**src/rtl/mem_port_arbiter_if.sv**
```systemverilog
// Bus bundle between the two RAM requesters (CPU, DMA), the arbiter and the single-port RAM.
// The arbiter connects through the slave modport; the surrounding system uses master.
interface mem_port_arbiter_if #(
   parameter int ADDR_W = 9,
   parameter int DATA_W = 32
);
   logic              cpu_req;
   logic              cpu_we;
   logic [ADDR_W-1:0] cpu_addr;
   logic [DATA_W-1:0] cpu_wdata;
   logic [DATA_W-1:0] cpu_rdata;
   logic              cpu_ack;

   logic              dma_req;
   logic              dma_we;
   logic [ADDR_W-1:0] dma_addr;
   logic [DATA_W-1:0] dma_wdata;
   logic [DATA_W-1:0] dma_rdata;
   logic              dma_ack;

   logic [ADDR_W-1:0] ram_addr;
   logic [DATA_W-1:0] ram_wdata;
   logic              ram_write;
   logic              ram_read;
   logic [DATA_W-1:0] ram_rdata;

   logic              busy;

   modport slave (
      input  cpu_req, cpu_we, cpu_addr, cpu_wdata,
      output cpu_rdata, cpu_ack,
      input  dma_req, dma_we, dma_addr, dma_wdata,
      output dma_rdata, dma_ack,
      output ram_addr, ram_wdata, ram_write, ram_read,
      input  ram_rdata,
      output busy
   );

   modport master (
      output cpu_req, cpu_we, cpu_addr, cpu_wdata,
      input  cpu_rdata, cpu_ack,
      output dma_req, dma_we, dma_addr, dma_wdata,
      input  dma_rdata, dma_ack,
      input  ram_addr, ram_wdata, ram_write, ram_read,
      output ram_rdata,
      input  busy
   );
endinterface

```
**src/rtl/mem_port_arbiter.sv**
```systemverilog
// Single-port RAM arbiter: CPU has fixed priority, DMA is forced after MAX_WAIT
// consecutive CPU wins. Each access is IDLE -> ACC (strobe) -> RESP (ack, read data).
module mem_port_arbiter #(
   parameter int ADDR_W   = 9,
   parameter int DATA_W   = 32,
   parameter int MAX_WAIT = 4
) (
   input  logic                Clock,
   input  logic                Reset,
   mem_port_arbiter_if.slave   bus
);

   typedef enum logic [1:0] {
      IDLE = 2'd0,
      ACC  = 2'd1,
      RESP = 2'd2
   } state_t;

   localparam logic [3:0] MAX_WAIT_C = 4'(MAX_WAIT);

   state_t            state_q, state_d;
   logic              owner_dma_q, owner_dma_d;
   logic              we_q, we_d;
   logic [3:0]        wait_cnt_q, wait_cnt_d;
   logic [ADDR_W-1:0] ram_addr_q, ram_addr_d;
   logic [DATA_W-1:0] ram_wdata_q, ram_wdata_d;
   logic              ram_write_q, ram_write_d;
   logic              ram_read_q, ram_read_d;
   logic [DATA_W-1:0] cpu_rdata_q;
   logic [DATA_W-1:0] dma_rdata_q;

   logic              dma_win;
   logic              win_we;
   logic              resp_cpu_rd;
   logic              resp_dma_rd;

   always_ff @(posedge Clock) begin
      if (!Reset) begin
         state_q     <= IDLE;
         owner_dma_q <= 1'b0;
         we_q        <= 1'b0;
         wait_cnt_q  <= 4'd0;
         ram_addr_q  <= '0;
         ram_wdata_q <= '0;
         ram_write_q <= 1'b0;
         ram_read_q  <= 1'b0;
         cpu_rdata_q <= '0;
         dma_rdata_q <= '0;
      end else begin
         state_q     <= state_d;
         owner_dma_q <= owner_dma_d;
         we_q        <= we_d;
         wait_cnt_q  <= wait_cnt_d;
         ram_addr_q  <= ram_addr_d;
         ram_wdata_q <= ram_wdata_d;
         ram_write_q <= ram_write_d;
         ram_read_q  <= ram_read_d;
         if (resp_cpu_rd) cpu_rdata_q <= bus.ram_rdata;
         if (resp_dma_rd) dma_rdata_q <= bus.ram_rdata;
      end
   end

   always_comb begin
      state_d     = state_q;
      owner_dma_d = owner_dma_q;
      we_d        = we_q;
      wait_cnt_d  = wait_cnt_q;
      ram_addr_d  = ram_addr_q;
      ram_wdata_d = ram_wdata_q;
      ram_write_d = ram_write_q;
      ram_read_d  = ram_read_q;
      dma_win     = 1'b0;
      win_we      = 1'b0;

      case (state_q)
         IDLE: begin
            if (bus.cpu_req || bus.dma_req) begin
               // DMA takes the port when alone or once the CPU has used up its streak
               dma_win = bus.dma_req && (!bus.cpu_req || (wait_cnt_q >= MAX_WAIT_C));
               if (dma_win) begin
                  wait_cnt_d = 4'd0;
               end else if (bus.dma_req) begin
                  wait_cnt_d = wait_cnt_q + 4'd1;
               end
               win_we      = dma_win ? bus.dma_we : bus.cpu_we;
               owner_dma_d = dma_win;
               we_d        = win_we;
               ram_addr_d  = dma_win ? bus.dma_addr  : bus.cpu_addr;
               ram_wdata_d = dma_win ? bus.dma_wdata : bus.cpu_wdata;
               ram_write_d = win_we;
               ram_read_d  = !win_we;
               state_d     = ACC;
            end
         end
         ACC: begin
            ram_write_d = 1'b0;
            ram_read_d  = 1'b0;
            state_d     = RESP;
         end
         RESP: begin
            state_d = IDLE;
         end
         default: begin
            state_d = IDLE;
         end
      endcase
   end

   // RESP stage: RAM data arrives this cycle, bypassed to the owner and captured at the edge
   assign resp_cpu_rd = (state_q == RESP) && !owner_dma_q && !we_q;
   assign resp_dma_rd = (state_q == RESP) &&  owner_dma_q && !we_q;

   // Acks are suppressed while Reset is low so an aborted access is never acknowledged
   assign bus.cpu_ack   = (state_q == RESP) && !owner_dma_q && Reset;
   assign bus.dma_ack   = (state_q == RESP) &&  owner_dma_q && Reset;
   assign bus.cpu_rdata = resp_cpu_rd ? bus.ram_rdata : cpu_rdata_q;
   assign bus.dma_rdata = resp_dma_rd ? bus.ram_rdata : dma_rdata_q;

   assign bus.ram_addr  = ram_addr_q;
   assign bus.ram_wdata = ram_wdata_q;
   assign bus.ram_write = ram_write_q;
   assign bus.ram_read  = ram_read_q;
   assign bus.busy      = (state_q != IDLE);

endmodule

```
**src/flat_wrapper.sv**
```systemverilog
// flat-port wrapper written by rule: the top's interface ports become plain ports
module mem_port_arbiter_flat 
#(
   parameter int ADDR_W   = 9,
   parameter int DATA_W   = 32,
   parameter int MAX_WAIT = 4
)
  (Clock, Reset, bus_cpu_req, bus_cpu_we, bus_cpu_addr, bus_cpu_wdata, bus_cpu_rdata, bus_cpu_ack, bus_dma_req, bus_dma_we, bus_dma_addr, bus_dma_wdata, bus_dma_rdata, bus_dma_ack, bus_ram_addr, bus_ram_wdata, bus_ram_write, bus_ram_read, bus_ram_rdata, bus_busy);
  mem_port_arbiter_if #(.ADDR_W(ADDR_W), .DATA_W(DATA_W)) bus_i ();
  input  logic Clock;
  input  logic Reset;
  input wire logic [$bits(bus_i.cpu_req)-1:0] bus_cpu_req;
  input wire logic [$bits(bus_i.cpu_we)-1:0] bus_cpu_we;
  input wire logic [$bits(bus_i.cpu_addr)-1:0] bus_cpu_addr;
  input wire logic [$bits(bus_i.cpu_wdata)-1:0] bus_cpu_wdata;
  output wire logic [$bits(bus_i.cpu_rdata)-1:0] bus_cpu_rdata;
  output wire logic [$bits(bus_i.cpu_ack)-1:0] bus_cpu_ack;
  input wire logic [$bits(bus_i.dma_req)-1:0] bus_dma_req;
  input wire logic [$bits(bus_i.dma_we)-1:0] bus_dma_we;
  input wire logic [$bits(bus_i.dma_addr)-1:0] bus_dma_addr;
  input wire logic [$bits(bus_i.dma_wdata)-1:0] bus_dma_wdata;
  output wire logic [$bits(bus_i.dma_rdata)-1:0] bus_dma_rdata;
  output wire logic [$bits(bus_i.dma_ack)-1:0] bus_dma_ack;
  output wire logic [$bits(bus_i.ram_addr)-1:0] bus_ram_addr;
  output wire logic [$bits(bus_i.ram_wdata)-1:0] bus_ram_wdata;
  output wire logic [$bits(bus_i.ram_write)-1:0] bus_ram_write;
  output wire logic [$bits(bus_i.ram_read)-1:0] bus_ram_read;
  input wire logic [$bits(bus_i.ram_rdata)-1:0] bus_ram_rdata;
  output wire logic [$bits(bus_i.busy)-1:0] bus_busy;
  assign bus_i.cpu_req = bus_cpu_req;
  assign bus_i.cpu_we = bus_cpu_we;
  assign bus_i.cpu_addr = bus_cpu_addr;
  assign bus_i.cpu_wdata = bus_cpu_wdata;
  assign bus_cpu_rdata = bus_i.cpu_rdata;
  assign bus_cpu_ack = bus_i.cpu_ack;
  assign bus_i.dma_req = bus_dma_req;
  assign bus_i.dma_we = bus_dma_we;
  assign bus_i.dma_addr = bus_dma_addr;
  assign bus_i.dma_wdata = bus_dma_wdata;
  assign bus_dma_rdata = bus_i.dma_rdata;
  assign bus_dma_ack = bus_i.dma_ack;
  assign bus_ram_addr = bus_i.ram_addr;
  assign bus_ram_wdata = bus_i.ram_wdata;
  assign bus_ram_write = bus_i.ram_write;
  assign bus_ram_read = bus_i.ram_read;
  assign bus_i.ram_rdata = bus_ram_rdata;
  assign bus_busy = bus_i.busy;
  mem_port_arbiter #(.ADDR_W(ADDR_W), .DATA_W(DATA_W), .MAX_WAIT(MAX_WAIT)) u_core (.Clock(Clock), .Reset(Reset), .bus(bus_i));
endmodule
```
**config.mk**
```make
export PLATFORM = ihp-sg13g2
export DESIGN_NAME = mem_port_arbiter_flat
export DESIGN_NICKNAME = d
export VERILOG_FILES = /design/src/rtl/mem_port_arbiter_if.sv /design/src/rtl/mem_port_arbiter.sv /design/src/flat_wrapper.sv
export SDC_FILE = /design/constraint.sdc
export NUM_CORES = 1
export LEC_CHECK = 0
export ABC_AREA = 0
export BUFFER_PORTS_ARGS = -buffer_cell sg13g2_buf_2
export CAP_MARGIN = 20
export CORE_MARGIN = 20
export CORE_UTILIZATION = 51
export CTS_BUF_LIST = sg13g2_buf_4 sg13g2_buf_8
export DETAILED_ROUTE_END_ITERATION = 16
export GPL_TIMING_DRIVEN = 0
export HOLD_SLACK_MARGIN = 0.15
export PLACE_DENSITY_LB_ADDON = 0.05
export SYNTH_ARGS = -nofsm -noshare
export SYNTH_HDL_FRONTEND = slang
export SYNTH_SLANG_ARGS = --single-unit
```
**constraint.sdc**
```tcl
create_clock -name Clock -period 1.5 [get_ports Clock]
set_input_delay 0.075 -clock Clock [delete_from_list [all_inputs] [get_ports Clock]]
set_output_delay 0.075 -clock Clock [all_outputs]
set_load 0.05 [all_outputs]
```
**ihp-sg13g2_excerpts/config.mk**
```make
# From ihp-sg13g2/config.mk (excerpt)
# A value set with ?= is a default, which the design's own settings replace.
export DONT_USE_CELLS += \
sg13g2_lgcp_1 \
sg13g2_sighold \
sg13g2_slgcp_1 \
sg13g2_dfrbp_2
export CORE_MARGIN ?= 17.5
export PLACE_DENSITY ?= 0.65
export MIN_ROUTING_LAYER    ?= Metal2
export MAX_ROUTING_LAYER    ?= Metal5
```
**ihp-sg13g2_excerpts/tech.lef**
```lef
# From ihp-sg13g2/lef/sg13g2_tech.lef (excerpt)
LAYER Metal2
  TYPE ROUTING ;
  DIRECTION VERTICAL ;
  PITCH 0.48 ;
  WIDTH 0.20 ;
END Metal2
LAYER Metal3
  TYPE ROUTING ;
  DIRECTION HORIZONTAL ;
  PITCH 0.42 ;
  WIDTH 0.20 ;
END Metal3
LAYER Metal4
  TYPE ROUTING ;
  DIRECTION VERTICAL ;
  PITCH 0.48 ;
  WIDTH 0.20 ;
END Metal4
LAYER Metal5
  TYPE ROUTING ;
  DIRECTION HORIZONTAL ;
  PITCH 0.42 ;
  WIDTH 0.20 ;
END Metal5
# From ihp-sg13g2/lef/sg13g2_stdcell.lef (excerpt)
SITE CoreSite
  CLASS CORE ;
  SIZE 0.48 BY 3.78 ;
END CoreSite
```
**ihp-sg13g2_excerpts/setRC.tcl**
```tcl
# From ihp-sg13g2/setRC.tcl (excerpt)
# kohm/um and pF/um, for estimates until the routed wires are extracted.
set_layer_rc -layer Metal2 -resistance 2.53519E-03 -capacitance 1.69121E-04
set_layer_rc -layer Metal3 -resistance 1.54329E-03 -capacitance 1.82832E-04
set_layer_rc -layer Metal4 -resistance 6.31424E-04 -capacitance 1.66454E-04
set_layer_rc -layer Metal5 -resistance 6.84051E-04 -capacitance 8.57431E-05
set_wire_rc -signal -resistance 2.07259E-03 -capacitance 1.73072E-04
set_wire_rc -clock -resistance 2.48603E-03 -capacitance 1.44812E-04
```
**ihp-sg13g2_excerpts/cells.lib**
```liberty
/* Parts of the Liberty data used for synthesis and timing (excerpt, values as in the source). It
   holds, for a selection of cell families, the type with the most instances after synthesis. Some
   cells of the worst setup path after synthesis are included. Delay tables are given for some arcs
   of that path. Further tables are examples, with their first few index points only. Everything
   else is left out. */
/* ihp-sg13g2/lib/sg13g2_stdcell_typ_1p20V_25C.lib */
library (sg13g2_stdcell_typ_1p20V_25C) {
  delay_model : table_lookup;
  capacitive_load_unit (1,pf);
  leakage_power_unit : "1pW";
  time_unit : "1ns";
  voltage_unit : "1V";
  nom_temperature : 25;
  nom_voltage : 1.2;
  operating_conditions (sg13g2_stdcell_typ_1p20V_25C) {
    process : 1;
    temperature : 25;
    voltage : 1.2;
  }
  lu_table_template (TIMING_DELAY_7x7ds1) {
    variable_1 : input_net_transition;
    variable_2 : total_output_net_capacitance;
  }
  power_lut_template (passive_POWER_7x1ds1) {
    variable_1 : input_transition_time;
  }
  cell (sg13g2_and2_1) {
    area : 9.072;
    cell_leakage_power : 137.61;
    pin (X) {
      direction : "output";
      function : "(A*B)";
      timing () {
        related_pin : "B";
        timing_sense : positive_unate;
        timing_type : combinational;
        cell_fall (TIMING_DELAY_7x7ds1) {
          index_1 ("0.0186, 0.0966, 0.174, 0.3294, 0.6408, 1.263, 2.5074");
          index_2 ("0.001, 0.0234, 0.039, 0.0648, 0.108, 0.18, 0.3");
          values ( \
            "0.0614448, 0.117965, 0.153018, 0.210706, 0.306659, 0.466508, 0.732921", \
            "0.0973659, 0.155017, 0.190214, 0.247848, 0.344, 0.503835, 0.770086", \
            "0.120862, 0.179861, 0.215178, 0.272913, 0.36892, 0.528953, 0.795142", \
            "0.154212, 0.216689, 0.252002, 0.309939, 0.406068, 0.566132, 0.832455", \
            "0.199945, 0.269128, 0.304506, 0.362277, 0.458214, 0.618285, 0.88465", \
            "0.256306, 0.336777, 0.373573, 0.431159, 0.526749, 0.68673, 0.952606", \
            "0.325908, 0.424188, 0.463893, 0.524454, 0.62005, 0.77953, 1.04597" \
          );
        }
      }
    }
    pin (A) {
      direction : "input";
      capacitance : 0.00254256;
      rise_capacitance : 0.00254437;
      fall_capacitance : 0.00254074;
    }
    pin (B) {
      direction : "input";
      capacitance : 0.00253612;
      rise_capacitance : 0.0025895;
      fall_capacitance : 0.00248274;
    }
  }
  cell (sg13g2_dfrbpq_1) {
    area : 48.9888;
    cell_leakage_power : 510.516;
    pin (Q) {
      direction : "output";
      function : "IQ";
      timing () {
        related_pin : "CLK";
        timing_sense : non_unate;
        timing_type : rising_edge;
        cell_rise (TIMING_DELAY_7x7ds1) {
          index_1 ("0.0186, 0.0966, 0.174, 0.3294, 0.6408, 1.263, 2.5074");
          index_2 ("0.001, 0.0234, 0.039, 0.0648, 0.108, 0.18, 0.3");
          values ( \
            "0.156312, 0.221556, 0.264872, 0.336742, 0.456284, 0.655461, 0.98727", \
            "0.193883, 0.259702, 0.303134, 0.374646, 0.494267, 0.693571, 1.02603", \
            "0.219552, 0.28525, 0.328671, 0.400172, 0.519756, 0.718981, 1.05283", \
            "0.258003, 0.323679, 0.367198, 0.438686, 0.558207, 0.75734, 1.0894", \
            "0.313349, 0.378983, 0.422406, 0.494019, 0.613563, 0.812697, 1.14462", \
            "0.389671, 0.455303, 0.498808, 0.570266, 0.689911, 0.889149, 1.22102", \
            "0.492522, 0.55849, 0.601935, 0.673454, 0.793027, 0.992345, 1.32417" \
          );
        }
      }
    }
    pin (CLK) {
      direction : "input";
      capacitance : 0.00276968;
      rise_capacitance : 0.00296935;
      fall_capacitance : 0.00253673;
      internal_power () {
        rise_power (passive_POWER_7x1ds1) {
          index_1 ("0.0186, 0.0966, 0.174");
          values ( \
            "0.0110468, 0.0106605, 0.0106869" \
          );
        }
      }
    }
    pin (D) {
      direction : "input";
      capacitance : 0.00141962;
      rise_capacitance : 0.00140953;
      fall_capacitance : 0.00142972;
    }
    pin (RESET_B) {
      direction : "input";
      capacitance : 0.00508666;
      rise_capacitance : 0.00509659;
      fall_capacitance : 0.00507838;
    }
    ff (IQ,IQN) {
      clear : "RESET_B'";
      clocked_on : "CLK";
      next_state : "D";
    }
  }
  cell (sg13g2_mux2_1) {
    area : 18.144;
    cell_leakage_power : 246.339;
    pin (X) {
      direction : "output";
      function : "(!S*A0)+(S*A1)";
    }
    pin (A0) {
      direction : "input";
      capacitance : 0.00278055;
      rise_capacitance : 0.00282301;
      fall_capacitance : 0.00273808;
    }
    pin (A1) {
      direction : "input";
      capacitance : 0.00288461;
      rise_capacitance : 0.0029269;
      fall_capacitance : 0.00284232;
    }
    pin (S) {
      direction : "input";
      capacitance : 0.00505031;
      rise_capacitance : 0.00509659;
      fall_capacitance : 0.00500403;
    }
  }
  cell (sg13g2_nor3_1) {
    area : 9.072;
    cell_leakage_power : 95.0841;
    pin (Y) {
      direction : "output";
      function : "!(A+B+C)";
    }
    pin (A) {
      direction : "input";
      capacitance : 0.00301098;
      rise_capacitance : 0.00297013;
      fall_capacitance : 0.00305182;
    }
    pin (B) {
      direction : "input";
      capacitance : 0.00302226;
      rise_capacitance : 0.00301265;
      fall_capacitance : 0.00303188;
    }
    pin (C) {
      direction : "input";
      capacitance : 0.00289876;
      rise_capacitance : 0.00297618;
      fall_capacitance : 0.00282134;
    }
  }
  cell (sg13g2_nor4_2) {
    area : 21.7728;
    pin (Y) {
      direction : "output";
      function : "!(A+B+C+D)";
      timing () {
        related_pin : "A";
        timing_sense : negative_unate;
        timing_type : combinational;
        cell_rise (TIMING_DELAY_7x7ds1) {
          index_1 ("0.0186, 0.0966, 0.174, 0.3294, 0.6408, 1.263, 2.5074");
          index_2 ("0.001, 0.0468, 0.078, 0.1296, 0.216, 0.36, 0.6");
          values ( \
            "0.111204, 0.386114, 0.570494, 0.875226, 1.38517, 2.23498, 3.65122", \
            "0.13666, 0.41212, 0.597162, 0.9026, 1.41326, 2.26325, 3.67965", \
            "0.153314, 0.431654, 0.616906, 0.92241, 1.43355, 2.28362, 3.69974", \
            "0.175937, 0.465974, 0.651832, 0.95763, 1.47227, 2.31937, 3.73643", \
            "0.202236, 0.523651, 0.715443, 1.02435, 1.53574, 2.3867, 3.80406", \
            "0.226634, 0.61119, 0.819002, 1.14323, 1.66535, 2.51877, 3.93516", \
            "0.251214, 0.738489, 0.981652, 1.3404, 1.89618, 2.77534, 4.20275" \
          );
        }
      }
    }
    pin (A) {
      direction : "input";
      capacitance : 0.00575888;
      rise_capacitance : 0.00569235;
      fall_capacitance : 0.0058254;
    }
    pin (B) {
      direction : "input";
      capacitance : 0.00571716;
      rise_capacitance : 0.00569981;
      fall_capacitance : 0.0057345;
    }
    pin (C) {
      direction : "input";
      capacitance : 0.00567206;
      rise_capacitance : 0.00570015;
      fall_capacitance : 0.00564397;
    }
    pin (D) {
      direction : "input";
      capacitance : 0.00553397;
      rise_capacitance : 0.00571868;
      fall_capacitance : 0.00534926;
    }
  }
  cell (sg13g2_o21ai_1) {
    area : 9.072;
    cell_leakage_power : 126.64;
    pin (Y) {
      direction : "output";
      function : "!((A1+A2)*B1)";
    }
    pin (A1) {
      direction : "input";
      capacitance : 0.00337155;
      rise_capacitance : 0.00346418;
      fall_capacitance : 0.00327892;
    }
    pin (A2) {
      direction : "input";
      capacitance : 0.0033406;
      rise_capacitance : 0.00352754;
      fall_capacitance : 0.00315366;
    }
    pin (B1) {
      direction : "input";
      capacitance : 0.00320963;
      rise_capacitance : 0.00329962;
      fall_capacitance : 0.00311964;
    }
  }
}
```
# The excerpt's cells in the synthesized netlist

Cells by type:

| library cell     | number | total area (µm²) |
|---|---|---|
| nor3_1           | 124    | 1124.9 |
| dfrbpq_1         | 115    | 5633.7 |
| and2_1           | 68     | 616.9 |
| o21ai_1          | 44     | 399.2 |
| mux2_1           | 34     | 616.9 |
| nor4_2           | 1      | 21.8 |
| other types (22) | 113    | 1406.1 |
| all cells        | 499    | 9819.5 |

# Slew, load and delay along the worst setup path after synthesis

OpenSTA, ideal clock, no wires.

Path type: register to register
Clock arrival at the launching flip-flop: 0.0000 ns

Arc by arc:

| library cell | pins   | transitions | slew at the input (ns) | load (pF) | cell delay (ns) | arrival at the output (ns) |
|---|---|---|---|---|---|---|
| dfrbpq_1     | CLK->Q | rise->rise  | 0.0000                 | 0.0219    | 0.2082          | 0.2082 |
| inv_4        | A->Y   | rise->fall  | 0.0974                 | 0.0084    | 0.0389          | 0.2471 |
| nor4_2       | A->Y   | fall->rise  | 0.0258                 | 0.0363    | 0.3255          | 0.5726 |
| buf_8        | A->X   | rise->rise  | 0.3590                 | 0.0509    | 0.1803          | 0.7529 |
| mux2_2       | S->X   | rise->fall  | 0.0521                 | 0.0525    | 0.2599          | 1.0128 |
| and2_1       | B->X   | fall->fall  | 0.1095                 | 0.0014    | 0.1024          | 1.1152 |

Arrival: 1.1152 ns
Required time: 1.3825 ns
Slack: 0.2674 ns

==> results by group <==
Die
  • Std-Cell Rows: 36
  • Die W: 178.8 µm
  • Well Taps: 0
  • Core Region: 0.01881 mm²
  • # IOs: 230
  • Die Y-Extent: 178.8 µm
  • Initial Util: 52.20%
  • Die area: 0.03196 mm²

Run status
  • Failing checks: fanout limit, setup timing
  • Outcome: finished, violations left

Global routing
  • Initial antenna violation count: 0
  • Overall Global Routing Usage: 14.39%
  • Largest net degree at the start of global routing: 17
  • Vias in the first global route: 6291
  • Gr ovfl total: 0
  • First-pass GRT wire length: 49820 µm

Setup path
  • R2R setup slack: 0.08 ns
  • CP Buf/Inv Count: 4
  • Crit path max-delay family: buffers and inverters
  • CP max stage cell: dfrbpq_2
  • Critical R2R Capture: u_core.bus.ram_read
  • Worst setup SP type: flop
  • Critical Path RT: 1.42 ns
  • CP Max Fanout: 8
  • Critical path type: reg -> out
  • Critical Path Source: u_core.state_q[1]
  • R2R cell count: 8
  • Worst EP arrival: 1.47 ns
  • Launching point of the worst reg2reg path: u_core.state_q[1]
  • CP max stage delay: 0.20 ns
  • Cells along the critical path: nor2b_2 > nand3b_1 > buf_4 > buf_8 > buf_16 > mux2_1 > buf_8
  • Worst Setup End Kind: output port
  • Crit path top cell by count: buf_8

Routing
  • Initial DRC count: 701
  • Detailed Route WL: 39250 µm
  • DRC violations left: 0
  • Post-DRT Antenna Nets: 0
  • Pre-antenna DRT Iters: 7
  • Wire per inst: 35.17 µm
  • Routed vias: 6784
  • DR vias/cell: 6.079

STA
  • Tcrit/Tclk final: 102.8%
  • Setup TNS: -0.4328 ns
  • Worst slew margin: 88.70%
  • Max-fanout violation count: 1
  • # setup viols final: 25
  • Worst slew pin tran: 0.2832 ns
  • Maximum clock rate: 648.6 MHz
  • Final Hold Fails: 0
  • Post-route setup slack: -0.04185 ns
  • Max-slew violations: 0
  • Post-layout min period: 1.542 ns
  • RSZ-0062 raised after global routing: true
  • Setup Skew: 0.01201 ns
  • Final hold slack: 0.2497 ns

Synth
  • Sequential fraction of the synthesis area: 57.37%
  • Most common cell in the netlist: nor3_1
  • Leading area contributor after synthesis: dfrbpq_1
  • Synth area leaders: dfrbpq_1, nor3_1, mux2_2
  • Library cells used by synthesis: 28
  • Post-synth top cells: nor3_1, dfrbpq_1, and2_1, o21ai_1, mux2_1
  • Synth Area per Inst: 19.68 µm²
  • Yosys top cell area share: 57.37%
  • Synthesized area: 0.009820 mm²
  • Cell count after synthesis: 499
  • Syn. warnings: 1
  • Top_reg_cell synth: dfrbpq_1
  • Flops & latches, synth: 115

CTS
  • Clk sink count: 115
  • Clock tree from TritonCTS: done
  • Clock root buffer: buf_4
  • CTS clk-pin slew, worst paths: 0.04 ns
  • Maximum buffer depth of the clock tree: 3
  • Clock latency on the worst-skew pair: 0.44 ns
  • H-tree Lvls: 5
  • Num CTS Buffers: 49

Finish
  • # diodes: 0
  • Core Util, Final: 92.85%
  • Fill count: 411
  • Share of layout cells above drive strength 1: 32.71%
  • P&R area growth vs syn: 77.88%
  • # nets final: 1225

Run
  • Max-cap violations: 0

Placement
  • Post-Place Setup Slack: -0.09642 ns
  • Gpl congestion: 0.6036
  • PortBufs: 227
  • DP HPWL: 20720 µm

Power
  • LEAKAGE: 309.9 nW
  • Tot Pwr: 8.594 mW
  • Peak VDD IR: 0.005039 V
  • PD cells: 492.0 mW/mm²

Hold path
  • Hold path depth: 4
  • Hold Path Origin: bus_dma_addr[3]
  • Hold EP: u_core.bus.ram_addr[3]
  • Hold WC Path Type: in -> reg
sequential cells by signal (all words and copies together), names as in the netlist:
| name | flops |
|---|---|
| u_core.bus.ram_addr | 9 |
| u_core.bus.ram_read | 1 |
| u_core.bus.ram_wdata | 32 |
| u_core.bus.ram_write | 1 |
| u_core.cpu_rdata_q | 32 |
| u_core.dma_rdata_q | 32 |
| u_core.owner_dma_q | 1 |
| u_core.state_q | 2 |
| u_core.wait_cnt_q | 4 |
| u_core.we_q | 1 |
metrics by stage:
stage / area [µm²] / instances
2_1_floorplan: 10650 / 613
3_3_place_gp: 12710 / 840
3_5_place_dp: 13000 / 880
4_1_cts: 16580 / 1071
5_1_grt: 17470 / 1116
6_report: 17470 / 1116
cells in the final DEF (no fill, tap or decap), types with 2 or more instances in the layout:
master / Yosys / final
buf_2: 13 / 185
dlygate4sd3_1: 0 / 121
nor3_1: 124 / 120
tiehi: 1 / 115
dfrbpq_1: 115 / 111
buf_1: 26 / 105
buf_8: 3 / 75
and2_1: 68 / 68
o21ai_1: 44 / 44
mux2_2: 32 / 42
buf_4: 3 / 42
mux2_1: 34 / 24
inv_1: 3 / 16
buf_16: 0 / 7
nand2_1: 4 / 4
nor2_1: 4 / 4
nor3_2: 0 / 4
dfrbpq_2: 0 / 4
and3_1: 3 / 3
a21o_1: 3 / 3
nor2b_1: 4 / 3
nand3b_1: 2 / 2
nor2_2: 2 / 2
a21oi_1: 2 / 2
a22oi_1: 2 / 2
cells by family after synthesis:
family / count (synthesis) / synth area share, %
other cells: 1 / 0.07391
mux: 66 / 12.79
flops: 115 / 57.37
compound gates: 51 / 4.859
simple gates: 217 / 20.34
buf+inv: 49 / 4.564
worst reg2reg max path: cells and delay by family (launching register included):
family          cells  stage delay (ns)
compound gates      1             0.10
buf+inv             4             0.68
flops               1             0.20
simple gates        3             0.33
final cells by class:
cell class	count	area (µm²)	share of cell area [%]
repair buffers	441	5768	33.02
flip-flops and latches	115	5641	32.29
multi-input cells	334	3781	21.65
clock buffers	49	856.4	4.903
tie cells	115	834.6	4.778
plain buffers	45	488.1	2.794
clock inverters	13	70.76	0.4051
inverters	4	27.22	0.1558
per-layer routing:
metal	up-vias	wire length [µm]	track usage (%)	part of all wire, %
Metal5	-	102	0	0.26
Metal4	18	3906	1.619	10
Metal3	494	14750	19.30	38
Metal2	3330	20490	39.19	52
Metal1	2942	-	-	-
power by group:
| part | total, mW | internal (mW) | switching (mW) |
|---|---|---|---|
| Combinational | 1.48 | 0.643 | 0.837 |
| Sequential | 4.42 | 4.35 | 0.0703 |
| Clock | 2.69 | 1.61 | 1.08 |
timing repair:
| item | 4_1_cts | 5_1_grt |
|---|---|---|
| setup buffers | 8 | 45 |
| setup endpoints to repair | 86 | 78 |
| pin swaps | 1 | 1 |
| endpoints found under the hold margin | 114 | 0 |
| gates resized for setup | 98 | 71 |
| hold buffers | 121 | 0 |
worst max-delay path by stage:
stage	to	cells after the start
CTS	bus_dma_rdata[6]	7
finish	bus_dma_rdata[26]	7
global placement	bus_cpu_rdata[30]	5
global route	bus_dma_rdata[26]	7
floorplan	u_core.cpu_rdata_q[10]	5
detailed placement	bus_cpu_rdata[30]	6
Note: power is estimated with default switching activity, not from simulation.
